## src/rtl/calc_pkg.sv

```systemverilog
// +----------------------------------------------------------------------+
// | calc_pkg                                                              |
// | Shared types and constants for the calculator result formatter.       |
// | Rev 1.0 - initial release                                             |
// +----------------------------------------------------------------------+
`default_nettype none

package calc_pkg;

  localparam int CONV_CYCLES = 32;
  localparam int NUM_DIGITS  = 10;

  localparam logic [7:0] ASCII_0     = 8'h30;
  localparam logic [7:0] ASCII_MINUS = 8'h2D;
  localparam logic [7:0] ASCII_CR    = 8'h0D;
  localparam logic [7:0] ASCII_LF    = 8'h0A;

  typedef enum logic [2:0] {
    ST_IDLE  = 3'd0,
    ST_ABS   = 3'd1,
    ST_CONV  = 3'd2,
    ST_SIGN  = 3'd3,
    ST_DIGIT = 3'd4,
    ST_CR    = 3'd5,
    ST_LF    = 3'd6,
    ST_DONE  = 3'd7
  } fmt_state_t;

  // Position of the most significant nonzero BCD digit; 0 when all digits are zero.
  function automatic logic [3:0] msd_index(input logic [4*NUM_DIGITS-1:0] bcd);
    logic [3:0] idx;
    idx = 4'd0;
    for (int i = 0; i < NUM_DIGITS; i++) begin
      if (bcd[4*i +: 4] != 4'd0) idx = 4'(i);
    end
    return idx;
  endfunction

endpackage

`default_nettype wire

```

## src/rtl/bin2bcd_seq.sv

```systemverilog
// +----------------------------------------------------------------------+
// | bin2bcd_seq                                                           |
// | Sequential 32-bit binary to 10-digit BCD converter (double dabble).   |
// | Rev 1.0 - initial release                                             |
// +----------------------------------------------------------------------+
`default_nettype none

module bin2bcd_seq
  import calc_pkg::*;
(
  input  logic                    clk,
  input  logic                    n_rst,
  input  logic                    start,
  input  logic [31:0]             mag,
  output logic [4*NUM_DIGITS-1:0] bcd,
  output logic                    done
);

  logic [4*NUM_DIGITS-1:0] r_bcd;
  logic [31:0]             r_bin;
  logic [5:0]              r_cnt;
  logic                    r_active;
  logic                    r_done;

  logic [4*NUM_DIGITS-1:0] w_src_bcd;
  logic [31:0]             w_src_bin;
  logic [4*NUM_DIGITS+31:0] w_step;

  function automatic logic [4*NUM_DIGITS+31:0] dd_step(
    input logic [4*NUM_DIGITS-1:0] b,
    input logic [31:0]             x
  );
    logic [4*NUM_DIGITS-1:0] adj;
    for (int i = 0; i < NUM_DIGITS; i++) begin
      adj[4*i +: 4] = (b[4*i +: 4] >= 4'd5) ? b[4*i +: 4] + 4'd3 : b[4*i +: 4];
    end
    return {adj, x} << 1;
  endfunction

  // The first iteration runs on the start edge so the result lands after 32 cycles.
  assign w_src_bcd = start ? '0  : r_bcd;
  assign w_src_bin = start ? mag : r_bin;
  assign w_step    = dd_step(w_src_bcd, w_src_bin);

  always_ff @(posedge clk) begin
    if (!n_rst) begin
      r_bcd    <= '0;
      r_bin    <= '0;
      r_cnt    <= '0;
      r_active <= 1'b0;
      r_done   <= 1'b0;
    end else begin
      r_done <= 1'b0;
      if (start) begin
        {r_bcd, r_bin} <= w_step;
        r_cnt          <= 6'd1;
        r_active       <= 1'b1;
      end else if (r_active) begin
        {r_bcd, r_bin} <= w_step;
        r_cnt          <= r_cnt + 6'd1;
        if (r_cnt == 6'(CONV_CYCLES - 1)) begin
          r_active <= 1'b0;
          r_done   <= 1'b1;
        end
      end
    end
  end

  assign bcd  = r_bcd;
  assign done = r_done;

endmodule

`default_nettype wire

```

## src/rtl/res_formatter.sv

```systemverilog
// +----------------------------------------------------------------------+
// | res_formatter                                                         |
// | Formats a 32-bit ALU result as signed decimal ASCII plus CR LF.       |
// | Rev 1.0 - initial release                                             |
// +----------------------------------------------------------------------+
`default_nettype none

module res_formatter
  import calc_pkg::*;
#(
  parameter int EOL_EN = 1
) (
  input  logic        clk,
  input  logic        n_rst,
  input  logic        alu_done,
  input  logic [31:0] calc_res,
  input  logic        tx_ready,
  output logic [7:0]  tx_data,
  output logic        tx_valid,
  output logic        fmt_busy,
  output logic        fmt_done
);

  fmt_state_t r_state;
  fmt_state_t w_next;

  logic [31:0]             r_res;
  logic                    r_neg;
  logic [3:0]              r_idx;

  logic [31:0]             w_mag;
  logic                    w_start;
  logic [4*NUM_DIGITS-1:0] w_bcd;
  logic                    w_conv_done;
  logic                    w_xfer;
  logic [3:0]              w_digit;

  assign w_mag   = r_res[31] ? (~r_res + 32'd1) : r_res;
  assign w_start = (r_state == ST_ABS);
  assign w_xfer  = tx_valid && tx_ready;
  assign w_digit = w_bcd[{r_idx, 2'b00} +: 4];

  bin2bcd_seq u_bin2bcd (
    .clk   (clk),
    .n_rst (n_rst),
    .start (w_start),
    .mag   (w_mag),
    .bcd   (w_bcd),
    .done  (w_conv_done)
  );

  always_ff @(posedge clk) begin
    if (!n_rst) begin
      r_state <= ST_IDLE;
      r_res   <= '0;
      r_neg   <= 1'b0;
      r_idx   <= '0;
    end else begin
      r_state <= w_next;
      if (r_state == ST_IDLE && alu_done) r_res <= calc_res;
      if (r_state == ST_ABS) r_neg <= r_res[31];
      if (r_state == ST_CONV && w_conv_done) r_idx <= msd_index(w_bcd);
      else if (r_state == ST_DIGIT && w_xfer && r_idx != 4'd0) r_idx <= r_idx - 4'd1;
    end
  end

  always_comb begin
    w_next = r_state;
    case (r_state)
      ST_IDLE:  if (alu_done) w_next = ST_ABS;
      ST_ABS:   w_next = ST_CONV;
      ST_CONV:  if (w_conv_done) w_next = r_neg ? ST_SIGN : ST_DIGIT;
      ST_SIGN:  if (w_xfer) w_next = ST_DIGIT;
      ST_DIGIT: if (w_xfer && r_idx == 4'd0) w_next = (EOL_EN != 0) ? ST_CR : ST_DONE;
      ST_CR:    if (w_xfer) w_next = ST_LF;
      ST_LF:    if (w_xfer) w_next = ST_DONE;
      ST_DONE:  w_next = ST_IDLE;
      default:  w_next = ST_IDLE;
    endcase
  end

  // Outputs decode from registered state only, so tx_ready never reaches tx_valid.
  always_comb begin
    tx_data  = 8'h00;
    tx_valid = 1'b0;
    fmt_busy = (r_state != ST_IDLE);
    fmt_done = (r_state == ST_DONE);
    case (r_state)
      ST_SIGN: begin
        tx_valid = 1'b1;
        tx_data  = ASCII_MINUS;
      end
      ST_DIGIT: begin
        tx_valid = 1'b1;
        tx_data  = ASCII_0 + {4'd0, w_digit};
      end
      ST_CR: begin
        tx_valid = 1'b1;
        tx_data  = ASCII_CR;
      end
      ST_LF: begin
        tx_valid = 1'b1;
        tx_data  = ASCII_LF;
      end
      default: ;
    endcase
  end

endmodule

`default_nettype wire

```

## config.mk

```make
export PLATFORM = ihp-sg13g2
export DESIGN_NAME = res_formatter
export DESIGN_NICKNAME = d
export VERILOG_FILES = /design/src/rtl/calc_pkg.sv /design/src/rtl/bin2bcd_seq.sv /design/src/rtl/res_formatter.sv
export SDC_FILE = /design/constraint.sdc
export NUM_CORES = 1
export LEC_CHECK = 0
export BUFFER_PORTS_ARGS = -buffer_cell sg13g2_buf_2
export CAP_MARGIN = 20
export CORE_MARGIN = 20
export CORE_UTILIZATION = 49
export CTS_CLUSTER_DIAMETER = 200
export DETAILED_ROUTE_END_ITERATION = 7
export MAX_ROUTING_LAYER = Metal4
export PLACE_DENSITY_LB_ADDON = 0.08
export SYNTH_ARGS = -nofsm -noshare
export SYNTH_HDL_FRONTEND = slang
export SYNTH_HIERARCHICAL = 1
export SYNTH_SLANG_ARGS = --single-unit
```

## constraint.sdc

```tcl
create_clock -name clk -period 2.65 [get_ports clk]
set_input_delay 0.265 -clock clk [delete_from_list [all_inputs] [get_ports clk]]
set_output_delay 0.265 -clock clk [all_outputs]
set_load 0.03 [all_outputs]
```

; Word level (Yosys, flattened, before mapping)
; Index checks and enable logic that the tools add are counted.
[word_totals]
ff_bits = 119
inputBits = 36
out_inout_bits = 11
elab_cells = 121
[classes]
addsub = 14
order_cmp = 10
n_eq_ne = 14
shift = 1
muxes = 44
bitwise_logic = 3
reduce_logical = 25
[ops]
columns = operator, count
row1 = two-way mux 32 bit, 4
row2 = two-way mux 40 bit, 3
row3 = two-way mux 4 bit, 19
row4 = "greater-or-equal comparator 4 x 3 -> 1 bit, second input constant", 10
row5 = nonzero test 4 bit, 10
row6 = indexed part select 40 x 7 -> 4 bit, 1
row7 = "adder 4 x 2 -> 4 bit, second input constant", 9
row8 = "adder 32 x 1 -> 32 bit, second input constant", 1
row9 = NOT 32 bit, 1
row10 = case mux 7 bit (4 select lines), 1
row11 = two-way mux 3 bit, 8
row12 = case mux 3 bit (8 select lines), 1
row13 = "equality test 3 bit, second input constant", 4
row14 = two-way mux 1 bit, 8
row15 = "!= test 2 bit, second input constant", 4
row16 = "adder 6 x 4 -> 7 bit, first input constant", 1
row17 = "adder 6 x 1 -> 6 bit, second input constant", 1
row18 = "equality test 3 x 2 -> 1 bit, second input constant", 2
row19 = "equality test 6 x 5 -> 1 bit, second input constant", 1
row20 = logical AND 1 bit, 6
row21 = AND reduction 6 bit, 1
row22 = zero test 4 bit, 1
row23 = "!= test 2 x 1 -> 1 bit, second input constant", 2
row24 = nonzero test 2 bit, 2
row25 = 9 further kinds, 10

; Depth between registers and ports, before layout
; Gate-level depths: netlist (run 1).
[logic_depth]
depth_word = 11
ltp_mapped = 9
depth_no_buf = 7

; Cells and area by module
; Netlist (run 1), hierarchy kept.
[modules_own_cells]
columns = mod, n_inst, cells_each, area_each_um2, seq_area_each_um2
row1 = bin2bcd_seq, 1, 455, 8146.2, 3870.1
row2 = res_formatter, 1, 351, 5568.3, 1959.6

; Least setup slack after synthesis (run 1)
; OpenSTA, ideal clock, no wires.
[synth_path]
path_kind = register -> register
from = reg r_res[0]
to = reg u_bin2bcd.r_bin[30]
setup_ns = 0.117
t_arrival_ns = 1.189
t_required_ns = 2.533
slack_ns = 1.344
path_stages_with_launch = 10
n_path_buf = 2
synth_period_minus_slack_ns = 1.306
path_cell_list = dfrbpq_1 -> nor4_2 -> nand3_1 -> buf_4 -> nand2b_2 -> buf_8 -> o21ai_1 -> xnor2_1 -> mux2_1 -> and2_1
[synth_between]
elab_chain_len = 6
[synth_rtl]
columns = item, line_no
row1 = from (decl), res_formatter.sv:27  ; logic [31:0] r_res;
row2 = from (signal assigned), res_formatter.sv:60  ; if (r_state == ST_IDLE && alu_done) r_res <= calc_res;
row3 = NOT 32 bit *, res_formatter.sv:38  ; assign w_mag = r_res[31] ? (~r_res + 32'd1) : r_res;
row4 = adder 32 x 1 -> 32 bit *, res_formatter.sv:38
row5 = two-way mux 32 bit *, res_formatter.sv:38
row6 = named net w_mag[29], res_formatter.sv:31  ; logic [31:0] w_mag;
row7 = two-way mux 32 bit *, bin2bcd_seq.sv:42  ; assign w_src_bin = start ? mag : r_bin;
row8 = two-way mux 32 bit, bin2bcd_seq.sv:58  ; end else if (r_active) begin
row9 = two-way mux 32 bit *, bin2bcd_seq.sv:54  ; if (start) begin
row10 = to (signal assigned), bin2bcd_seq.sv:55  ; {r_bcd, r_bin} <= w_step;
row11 = to (signal assigned), bin2bcd_seq.sv:59  ; {r_bcd, r_bin} <= w_step;
row12 = to (decl), bin2bcd_seq.sv:20  ; logic [31:0] r_bin;
; The timed path passes the listed nets; every way through them passes the cells marked *. The select of a mux whose other input is x is not followed.
; A chain may end at the register's enable or synchronous reset.

; Worst setup path in the final report (run 1)
[layout_path]
from = reg r_idx[2]
to = out tx_data[2]
[layout_between]
elab_chain_len = 3
[layout_rtl]
columns = item, line_no
row1 = from (decl), res_formatter.sv:29  ; logic [3:0] r_idx;
row2 = from (signal assigned), res_formatter.sv:62  ; if (r_state == ST_CONV && w_conv_done) r_idx <= msd_index(w_bcd);
row3 = from (signal assigned), res_formatter.sv:63  ; else if (r_state == ST_DIGIT && w_xfer && r_idx != 4'd0) r_idx <= r_idx - 4'd1;
row4 = indexed part select 40 x 7 -> 4 bit, res_formatter.sv:41  ; assign w_digit = w_bcd[{r_idx, 2'b00} +: 4];
row5 = adder 6 x 4 -> 7 bit, res_formatter.sv:95  ; tx_data = ASCII_0 + {4'd0, w_digit};
row6 = case mux 7 bit (4 select lines), res_formatter.sv:88  ; case (r_state)
row7 = to (decl), res_formatter.sv:18  ; output logic [7:0] tx_data,
; Every way passes these cells.

==> results of run 1 <==
## sequential cells by signal, indices dropped and copies added, names as in the netlist
signal,count
r_state,3
r_idx,4
u_bin2bcd/r_active,1
r_neg,1
u_bin2bcd/r_bin,31
u_bin2bcd/r_cnt,6
u_bin2bcd/done,1
r_res,32
u_bin2bcd/bcd,40
## cells by family (layout without fill, tap and decap cells)
logic type	after synthesis	in the layout	synth area share [%]
buf+inv	83	177	6.54
simple gates	275	275	18.1
flops	119	119	42.5
compound gates	161	161	11.2
xor+xnor	44	44	4.66
mux	121	121	16.9
other cells	3	121	0.159
## layout by cell type, fill, tap and decap left out, types with 3 or more instances in the layout
| cell | n |
|---|---|
| o21ai_1 | 78 |
| and2_1 | 80 |
| tiehi | 119 |
| or4_1 | 3 |
| buf_1 | 63 |
| buf_16 | 16 |
| a21oi_1 | 58 |
| nand3_1 | 10 |
| inv_1 | 21 |
| or3_1 | 4 |
| nor2_1 | 40 |
| and3_1 | 4 |
| a22oi_1 | 16 |
| dfrbpq_1 | 119 |
| mux2_1 | 114 |
| nand4_1 | 4 |
| a221oi_1 | 6 |
| buf_8 | 33 |
| nor4_1 | 14 |
| buf_2 | 44 |
| xor2_1 | 15 |
| xnor2_1 | 29 |
| or2_1 | 13 |
| nand2b_1 | 24 |
| nor2b_1 | 12 |
| nand2_1 | 47 |
| nor3_1 | 8 |
| mux4_1 | 6 |
| nand3b_1 | 5 |
## layout make-up
| type | count | area [um^2] |
|---|---|---|
| Timing Repair Buffer | 107 | 856 |
| Sequential cell | 119 | 5830 |
| Clock inverter | 9 | 49.0 |
| Fill cell | 1434 | 11000 |
| Inverter | 12 | 65.3 |
| Tie cell | 121 | 878 |
| Multi-Input combinational cell | 601 | 6970 |
| Clock buffer | 49 | 1500 |
## per-stage QoR
step                      instances  power (uW)
final                          1018        7380
after global routing           1018        7740
after CTS                      1018        7420
after detailed placement        960        4890
after global placement          960        4840
after floorplan                 924        4640
## power breakdown
| group | internal, uW | switching (uW) |
|---|---|---|
| combinational | 898 | 871 |
| clock | 1800 | 707 |
| sequential | 2860 | 248 |
## worst paths after layout
check / from / to / slack [ps] / cells after the start
max: r_idx[2] / tx_data[2] / 730 / 8
min: calc_res[14] / r_res[14] / 160 / 3
max reg2reg: r_res[0] / u_bin2bcd/r_bin[20] / 930 / 8
min reg2reg: u_bin2bcd/r_cnt[5] / u_bin2bcd/done / 300 / 1
## routing by layer
metal / share of wire [%] / vias up
Metal1: - / 3179
Metal2: 56 / 2600
Metal5: 0 / -
Metal4: 3.9 / 0
Metal3: 40 / 143
## critical path, cell delays in order (launching register included)
cell and delay (ps):
dfrbpq_1 210, buf_1 150, buf_1 240, mux2_1 160
nor2_1 40, a221oi_1 160, o21ai_1 80, a22oi_1 90
buf_2 140
==> results_dict.tcl, run 1 <==
set metrics [dict create \
    netlist_top_cells_count "dfrbpq_1 (119), mux2_1 (114), and2_1 (80)" \
    critPathArrivalTime_ps 1650 \
    cts_tree "done" \
    clock-sinks 119 \
    grt.overflow.total 0 \
    yosysWarnings 4 \
    diodes 0 \
    grt_use_total_pct 10.6 \
    die_area_um2 43000 \
    path_clk_slew_ps 20 \
    dp_hpwl_um 18100 \
    start_kind "flop" \
    cp-end-kind "output port" \
    slew_violations 0 \
    fp.dieW_um 207 \
    path_max_fanout 8 \
    top_level_ports 47 \
    status "finished, violations left" \
    whs_ps 163 \
    post-cts-setup-buffers 0 \
    rsz0062_at_grt "false" \
    finalNetCount 1047 \
    area_growth_pct 17.8 \
    cts_root_buf "buf_8" \
    grt_most_used_layer "Metal2" \
    vias 5922 \
    wl_metal3_um 9560 \
    ant_nets 0 \
    yosys.area.top_type "dfrbpq_1" \
    drt_iter0_markers 331 \
    wl_metal2_um 13500 \
    grt_pass1_vias 5993 \
    drt_first_pass_iters 4 \
    power_density_nw_per_um2 457 \
    use_metal2_pct 20.1 \
    syn_area_per_cell_um2 17.0 \
    place_ws_ps 952 \
    postPlaceCellArea_um2 14600 \
    ys_ff_latch 119 \
    criticalPathCategory "reg -> out" \
    hold_class "in -> reg" \
    antenna_found_initial 0 \
    netlist_instances 806 \
    io_buffer_count 44 \
    violations "fanout limit" \
    worstSkewPairLatency_ps 370 \
    tightest_slew_ps 543 \
    core_area_um2 27200 \
    synth.most_common_cell "dfrbpq_1" \
    rows 43 \
    htree_num_levels 5 \
    design_area_um2 16200 \
    gr-usage-metal3_pct 11.2 \
    ys_seq_area_share_pct 42.5 \
    nWellTaps 0 \
    initial_core_util_pct 50.5 \
    cp.required_ps 2380 \
    setup_viol_count_final 0 \
    fin_crit_ps 1920 \
    synth_cell_types 40 \
    drive_above_1_share_pct 10.0 \
    fin_setup_tns_ps 0 \
    hold_buffers 0 \
    drc 0 \
    ctsResizeCount 0 \
    wl_per_cell_um 23.6 \
    die_h_um 207 \
    ir_worst_vdd_uv 8040 \
    wl_metal4_um 944 \
    cts_max_path_buffers 3 \
    fmax_ghz 0.522 \
    yosysTopAreaCellShare_pct 42.5 \
    grt_pass1_wl_um 38500 \
    dominantRegCellSynth "dfrbpq_1" \
    setup_ws_ps 735 \
    yosys-top-cells-area "dfrbpq_1 (43%), mux2_1 (15%), and2_1 (5.3%)" \
    power.leakage_uw 0.783 \
    vias_per_cell 5.82 \
    final_core_util_pct 59.5 \
    routed_wl_um 24000 \
    use_metal4_pct 0.449 \
    drv_cap 0 \
    place.gp.congestion 0.636 \
    finClkSkew_ps 5.28 \
    finalCritPeriodShare_pct 72.3 \
    slew_headroom_pct 78.4 \
    grt_max_degree 17 \
    drv_fanout 1 \
    netlist_area_um2 13700 \
    cts_buffers 49 \
    hold_viol 0 \
]
Power figures use the tool's default switching activity.
==> inputs of run 2 (changes only) <==
--- a/config.mk
+++ b/config.mk
@@ -5,6 +5,7 @@
 export SDC_FILE = /design/constraint.sdc
 export NUM_CORES = 1
 export LEC_CHECK = 0
+export ABC_AREA = 1
 export BUFFER_PORTS_ARGS = -buffer_cell sg13g2_buf_2
 export CAP_MARGIN = 20
 export CORE_MARGIN = 20
==> constraint.sdc (replaced) <==
create_clock -name clk -period 1.65 [get_ports clk]
set_input_delay 0.165 -clock clk [delete_from_list [all_inputs] [get_ports clk]]
set_output_delay 0.165 -clock clk [all_outputs]
set_load 0.03 [all_outputs]
==> results_dict.tcl, run 2 <==
set metrics [dict create \
    status "finished, violations left" \
    violations "fanout limit, setup timing" \
    io_buffer_count 44 \
    cp-end-kind "flop" \
    slew_violations 0 \
    clock-sinks 119 \
    diodes 0 \
    syn_area_per_cell_um2 14.0 \
    drt_first_pass_iters 5 \
    grt_pass1_wl_um 41500 \
    grt.overflow.total 0 \
    antenna_found_initial 0 \
    start_kind "flop" \
    total_power_uw 13000 \
    power_density_nw_per_um2 786 \
    yosys.area.top_type "dfrbpq_1" \
    reg2reg_from "r_res[0]" \
    finClkSkew_ps 7.69 \
    yosysTopAreaCellShare_pct 44.9 \
    ys_ff_latch 119 \
    max_stage_delay_ps 180 \
    synth_compound_area_share_pct 20.4 \
    vias_per_cell 5.46 \
    htree_num_levels 5 \
    fin_crit_ps 1750 \
    cp_slowest_cell "dfrbpq_1" \
    finalNetCount 1255 \
    fmax_ghz 0.573 \
    area_growth_pct 27.5 \
    synthMuxAreaShare_pct 0.559 \
    vias 6696 \
    design_area_um2 16600 \
    top_level_ports 47 \
    reg2reg_depth 15 \
    setup_viol_count_final 15 \
    cts_tree "done" \
    nWellTaps 0 \
    netlist_top_cells_count "a21oi_1 (141), nand2_1 (139), dfrbpq_1 (119)" \
    place.gp.congestion 0.625 \
    rr_endpoint "u_bin2bcd/r_bin[30]" \
    holdCritStartpoint "calc_res[21]" \
    netlist_instances 925 \
    yosys-top-cells-area "dfrbpq_1 (45%), a21oi_1 (9.9%), nand2_1 (7.8%)" \
    core_area_um2 25800 \
    power.leakage_uw 0.666 \
    cpMostUsedCell "nand3_1" \
    drv_cap 0 \
    fp.dieW_um 203 \
    path_max_fanout 2 \
    critPathArrivalTime_ps 1980 \
    dp_hpwl_um 19100 \
    grt_use_total_pct 11.7 \
    cts_max_path_buffers 3 \
    largest_reg_flops 40 \
    tightest_slew_ps 380 \
    netlist_area_um2 13000 \
    hold_viol 0 \
    wl_per_cell_um 20.9 \
    ys_seq_area_share_pct 44.9 \
    drv_fanout 1 \
    place_ws_ps -120 \
    path_clk_slew_ps 20 \
    finalCritPeriodShare_pct 106 \
    rrSetupSlack_ps -100 \
    yosysWarnings 4 \
    synth_cell_types 35 \
    cts_root_buf "buf_8" \
    final_common_cell "a21oi_1" \
    initial_core_util_pct 50.4 \
    rows 42 \
    min_to "r_res[21]" \
    drive_above_1_share_pct 13.9 \
    synth_comb_area_leader "compound AO/OA/AOI/OAI gates" \
    ant_nets 0 \
    drt_iter0_markers 295 \
    yosys.area_share.simple_pct 20.0 \
    rsz0062_at_grt "true" \
    final_cell_mix "a21oi_1 (138), nand2_1 (135), tiehi (119)" \
    whs_ps 19.5 \
    dominantRegCellSynth "dfrbpq_1" \
    slew_headroom_pct 84.8 \
    worstPathCellList "nor2_2 -> nand4_1 -> nor3_2 -> nand4_1 -> buf_2 -> nor3_2 -> nand3_1 -> nor2_2 -> nand3_1 -> buf_1 -> nand2_2 -> nand3_1 -> nand2_1 -> a22oi_1 -> a21oi_1" \
    synth_xor_xnor_area_share_pct 4.70 \
    postPlaceCellArea_um2 14500 \
    cp.required_ps 1890 \
    drc 0 \
    grt_pass1_vias 6770 \
    min_path_cells 3 \
    final_core_util_pct 64.3 \
    ir_worst_vdd_uv 15000 \
    synth.most_common_cell "a21oi_1" \
    setup_ws_ps -95.3 \
    worstSkewPairLatency_ps 370 \
    grt_max_degree 17 \
    cts_buffers 49 \
    routed_wl_um 25600 \
    die_area_um2 41100 \
    die_h_um 203 \
    criticalPathCategory "reg -> reg" \
    hold_class "in -> reg" \
]
-- run 2: layout make-up --
| type | count | area (um^2) |
|---|---|---|
| multi-input combinational | 638 | 5980 |
| timing repair buffer | 176 | 1640 |
| clock buffer | 49 | 1500 |
| inverter | 114 | 671 |
| sequential | 119 | 5830 |
| fill | 1391 | 9200 |
| clock inverter | 9 | 49.0 |
| tie | 121 | 878 |
-- run 2: per-layer routing --
metal	global-route usage (%)	wire [um]	vias up
Metal4	0	705	0
Metal5	-	0	-
Metal3	14.1	11700	119
Metal2	20.5	13200	2927
Metal1	-	-	3650
-- run 2: how the worst max path moves through the flow --
stage,startpoint,endpoint,slack [ps]
after global placement,r_res[0],u_bin2bcd/r_bin[29],-60
after CTS,r_res[0],u_bin2bcd/r_bin[21],-90
after detailed placement,r_res[0],u_bin2bcd/r_bin[29],-120
after floorplan,r_res[0],u_bin2bcd/bcd[0],-8
final,r_res[0],u_bin2bcd/r_bin[30],-100
after global routing,r_res[0],u_bin2bcd/r_bin[28],-250
-- run 2: logic make-up after synthesis --
| group | Yosys count |
|---|---|
| muxes | 4 |
| other | 3 |
| DFF | 119 |
| xor gates and xnor gates | 42 |
| and+or+nand+nor | 310 |
| AOI/OAI and AO/OA | 282 |
| buffers and inverters | 165 |
-- run 2: critical path, delay by kind of cell (launching register included) --
kind | cells | cell delay [ps]
simple gates | 11 | 1070
buf+inv | 2 | 210
flops | 1 | 180
compound gates | 2 | 150
-- run 2: where the power goes --
| group | switching, uW | internal, uW |
|---|---|---|
| sequential | 352 | 4870 |
| combinational | 2320 | 1430 |
| clock | 1160 | 2880 |
| total | 3830 | 9180 |
-- run 2: what timing repair did --
item / in CTS / in global routing
resized for setup: 11 / 24
pin swaps: 3 / 15
hold endpoints to repair: 14 / 0
gates cloned: 0 / 0
setup endpoints to repair: 20 / 29
setup buffers: 4 / 9
hold buffers: 14 / 0
-- run 2: per-stage QoR --
| stage | TNS, ps | cells |
|---|---|---|
| floorplan | -8.16 | 1043 |
| global route | -3470 | 1226 |
| CTS | -1080 | 1219 |
| finish | -979 | 1226 |
| global placement | -509 | 1143 |
| detailed placement | -1340 | 1143 |
==> inputs of run 3 (changes only) <==
--- a/config.mk
+++ b/config.mk
@@ -8,11 +8,11 @@
 export ABC_AREA = 1
 export BUFFER_PORTS_ARGS = -buffer_cell sg13g2_buf_2
 export CAP_MARGIN = 20
+export CORE_ASPECT_RATIO = 1.25
 export CORE_MARGIN = 20
 export CORE_UTILIZATION = 49
 export CTS_CLUSTER_DIAMETER = 200
 export DETAILED_ROUTE_END_ITERATION = 7
-export MAX_ROUTING_LAYER = Metal4
 export PLACE_DENSITY_LB_ADDON = 0.08
 export SYNTH_ARGS = -nofsm -noshare
 export SYNTH_HDL_FRONTEND = slang
==> constraint.sdc (replaced) <==
create_clock -name clk -period 1.64 [get_ports clk]
set_input_delay 0.164 -clock clk [delete_from_list [all_inputs] [get_ports clk]]
set_output_delay 0.164 -clock clk [all_outputs]
set_load 0.03 [all_outputs]
==> results_dict.tcl, run 3 (synthesis gave the netlist of run 2 again) <==
set metrics [dict create \
    status "finished, violations left" \
    violations "fanout limit, setup timing" \
    cts_buffers 49 \
    vias_per_cell 5.50 \
    drc 0 \
    tightest_slew_ps 329 \
    design_area_um2 16800 \
    nWellTaps 0 \
    htree_num_levels 5 \
    grt_pass1_wl_um 41100 \
    io_buffer_count 44 \
    postPlaceCellArea_um2 14500 \
    cts_tree "done" \
    dp_hpwl_um 19000 \
    cp-end-kind "flop" \
    drv_cap 0 \
    slew_headroom_pct 86.9 \
    drt_iter0_markers 358 \
    slew_violations 0 \
    grt.overflow.total 0 \
    min_path_cells 3 \
    cts_max_path_buffers 3 \
    vias 6806 \
    finalCritPeriodShare_pct 107 \
    start_kind "flop" \
    grt_pass1_vias 6670 \
    core_area_um2 25800 \
    ant_nets 0 \
    initial_core_util_pct 50.4 \
    power.leakage_uw 0.660 \
    ir_worst_vdd_uv 11600 \
    fmax_ghz 0.568 \
    grt_max_degree 17 \
    worstSkewPairLatency_ps 360 \
    final_cell_mix "a21oi_1 (135), nand2_1 (132), tiehi (119)" \
    drv_fanout 1 \
    die_area_um2 41200 \
    total_power_uw 13300 \
    area_growth_pct 29.6 \
    fin_crit_ps 1760 \
    place.gp.congestion 0.494 \
    finClkSkew_ps 7.55 \
    drive_above_1_share_pct 15.2 \
    cts_root_buf "buf_8" \
    grt_use_total_pct 8.54 \
    final_core_util_pct 65.3 \
    finalNetCount 1266 \
    rsz0062_at_grt "true" \
    power_density_nw_per_um2 788 \
    fp.dieW_um 186 \
    path_max_fanout 3 \
    drt_first_pass_iters 5 \
    hold_viol 0 \
    top_level_ports 47 \
    largest_reg_flops 40 \
    reg2reg_depth 14 \
    die_h_um 222 \
    cp.required_ps 1870 \
    setup_ws_ps -120 \
    path_clk_slew_ps 20 \
    rows 47 \
    final_common_cell "a21oi_1" \
    critPathArrivalTime_ps 2000 \
    wl_per_cell_um 20.8 \
    clock-sinks 119 \
    antenna_found_initial 0 \
    setup_viol_count_final 16 \
    criticalPathCategory "reg -> reg" \
    hold_class "in -> reg" \
    routed_wl_um 25700 \
    diodes 0 \
]
run 3: repair_timing:
| action | in CTS | in global routing |
|---|---|---|
| endpoints found under the setup margin | 13 | 43 |
| hold endpoints to repair | 18 | 1 |
| pin swaps | 13 | 24 |
| setup buffers | 30 | 5 |
| gates resized for setup | 20 | 35 |
| hold buffers | 17 | 1 |
run 3: final cells by class:
cell class / count / area [um^2]
fill: 1341 / 8940
multi-input combinational: 638 / 6000
sequential: 119 / 5840
timing repair buffer: 187 / 1870
clock buffer: 49 / 1500
tie: 121 / 878
inverter: 114 / 673
clock inverter: 9 / 49.0
run 3: power breakdown:
| part | total (uW) | switching, uW | internal [uW] |
|---|---|---|---|
| sequential | 5270 | 366 | 4900 |
| clock | 4040 | 1140 | 2900 |
| combinational | 3940 | 2380 | 1570 |
run 3: layer usage:
| metal | vias to the layer above | GRT usage, % | share of wire, % | wire length [um] |
|---|---|---|---|---|
| Metal3 | 153 | 12.2 | 40 | 10200 |
| Metal4 | 5 | 0.0548 | 4.1 | 1060 |
| Metal2 | 2980 | 23.2 | 56 | 14400 |
| Metal5 | - | 0 | 0.058 | 15 |
| Metal1 | 3668 | - | - | - |
run 3: worst paths after layout:
path	start	to	slack, ps
setup / recovery	r_res[1]	u_bin2bcd/r_bin[21]	-120
hold / removal	calc_res[31]	r_res[31]	20
setup reg to reg	r_res[1]	u_bin2bcd/r_bin[21]	-120
hold reg to reg	u_bin2bcd/r_cnt[1]	u_bin2bcd/r_cnt[1]	290
run 3: worst max-delay path: stages (launching register included):
cell,delay (ps)
dfrbpq_2,180
nor2_2,70
nand4_1,90
buf_2,110
nor3_2,90
nand4_1,160
nor3_2,120
nand3_1,160
nor2_2,120
buf_8,110
buf_8,70
a21oi_2,60
xnor2_1,120
a22oi_1,110
a21oi_1,70
run 3: metrics by stage:
step           std cells  TNS, ps  hold slack [ps]  setup slack (ps)
4_1_cts             1247     -347            0.923             -62.5
3_3_place_gp        1142        0              278             0.474
2_1_floorplan       1043    -18.2              265             -18.2
6_report            1237     -993             19.3              -120
5_1_grt             1237    -3660            0.693              -275
3_5_place_dp        1142     -253              289             -60.5
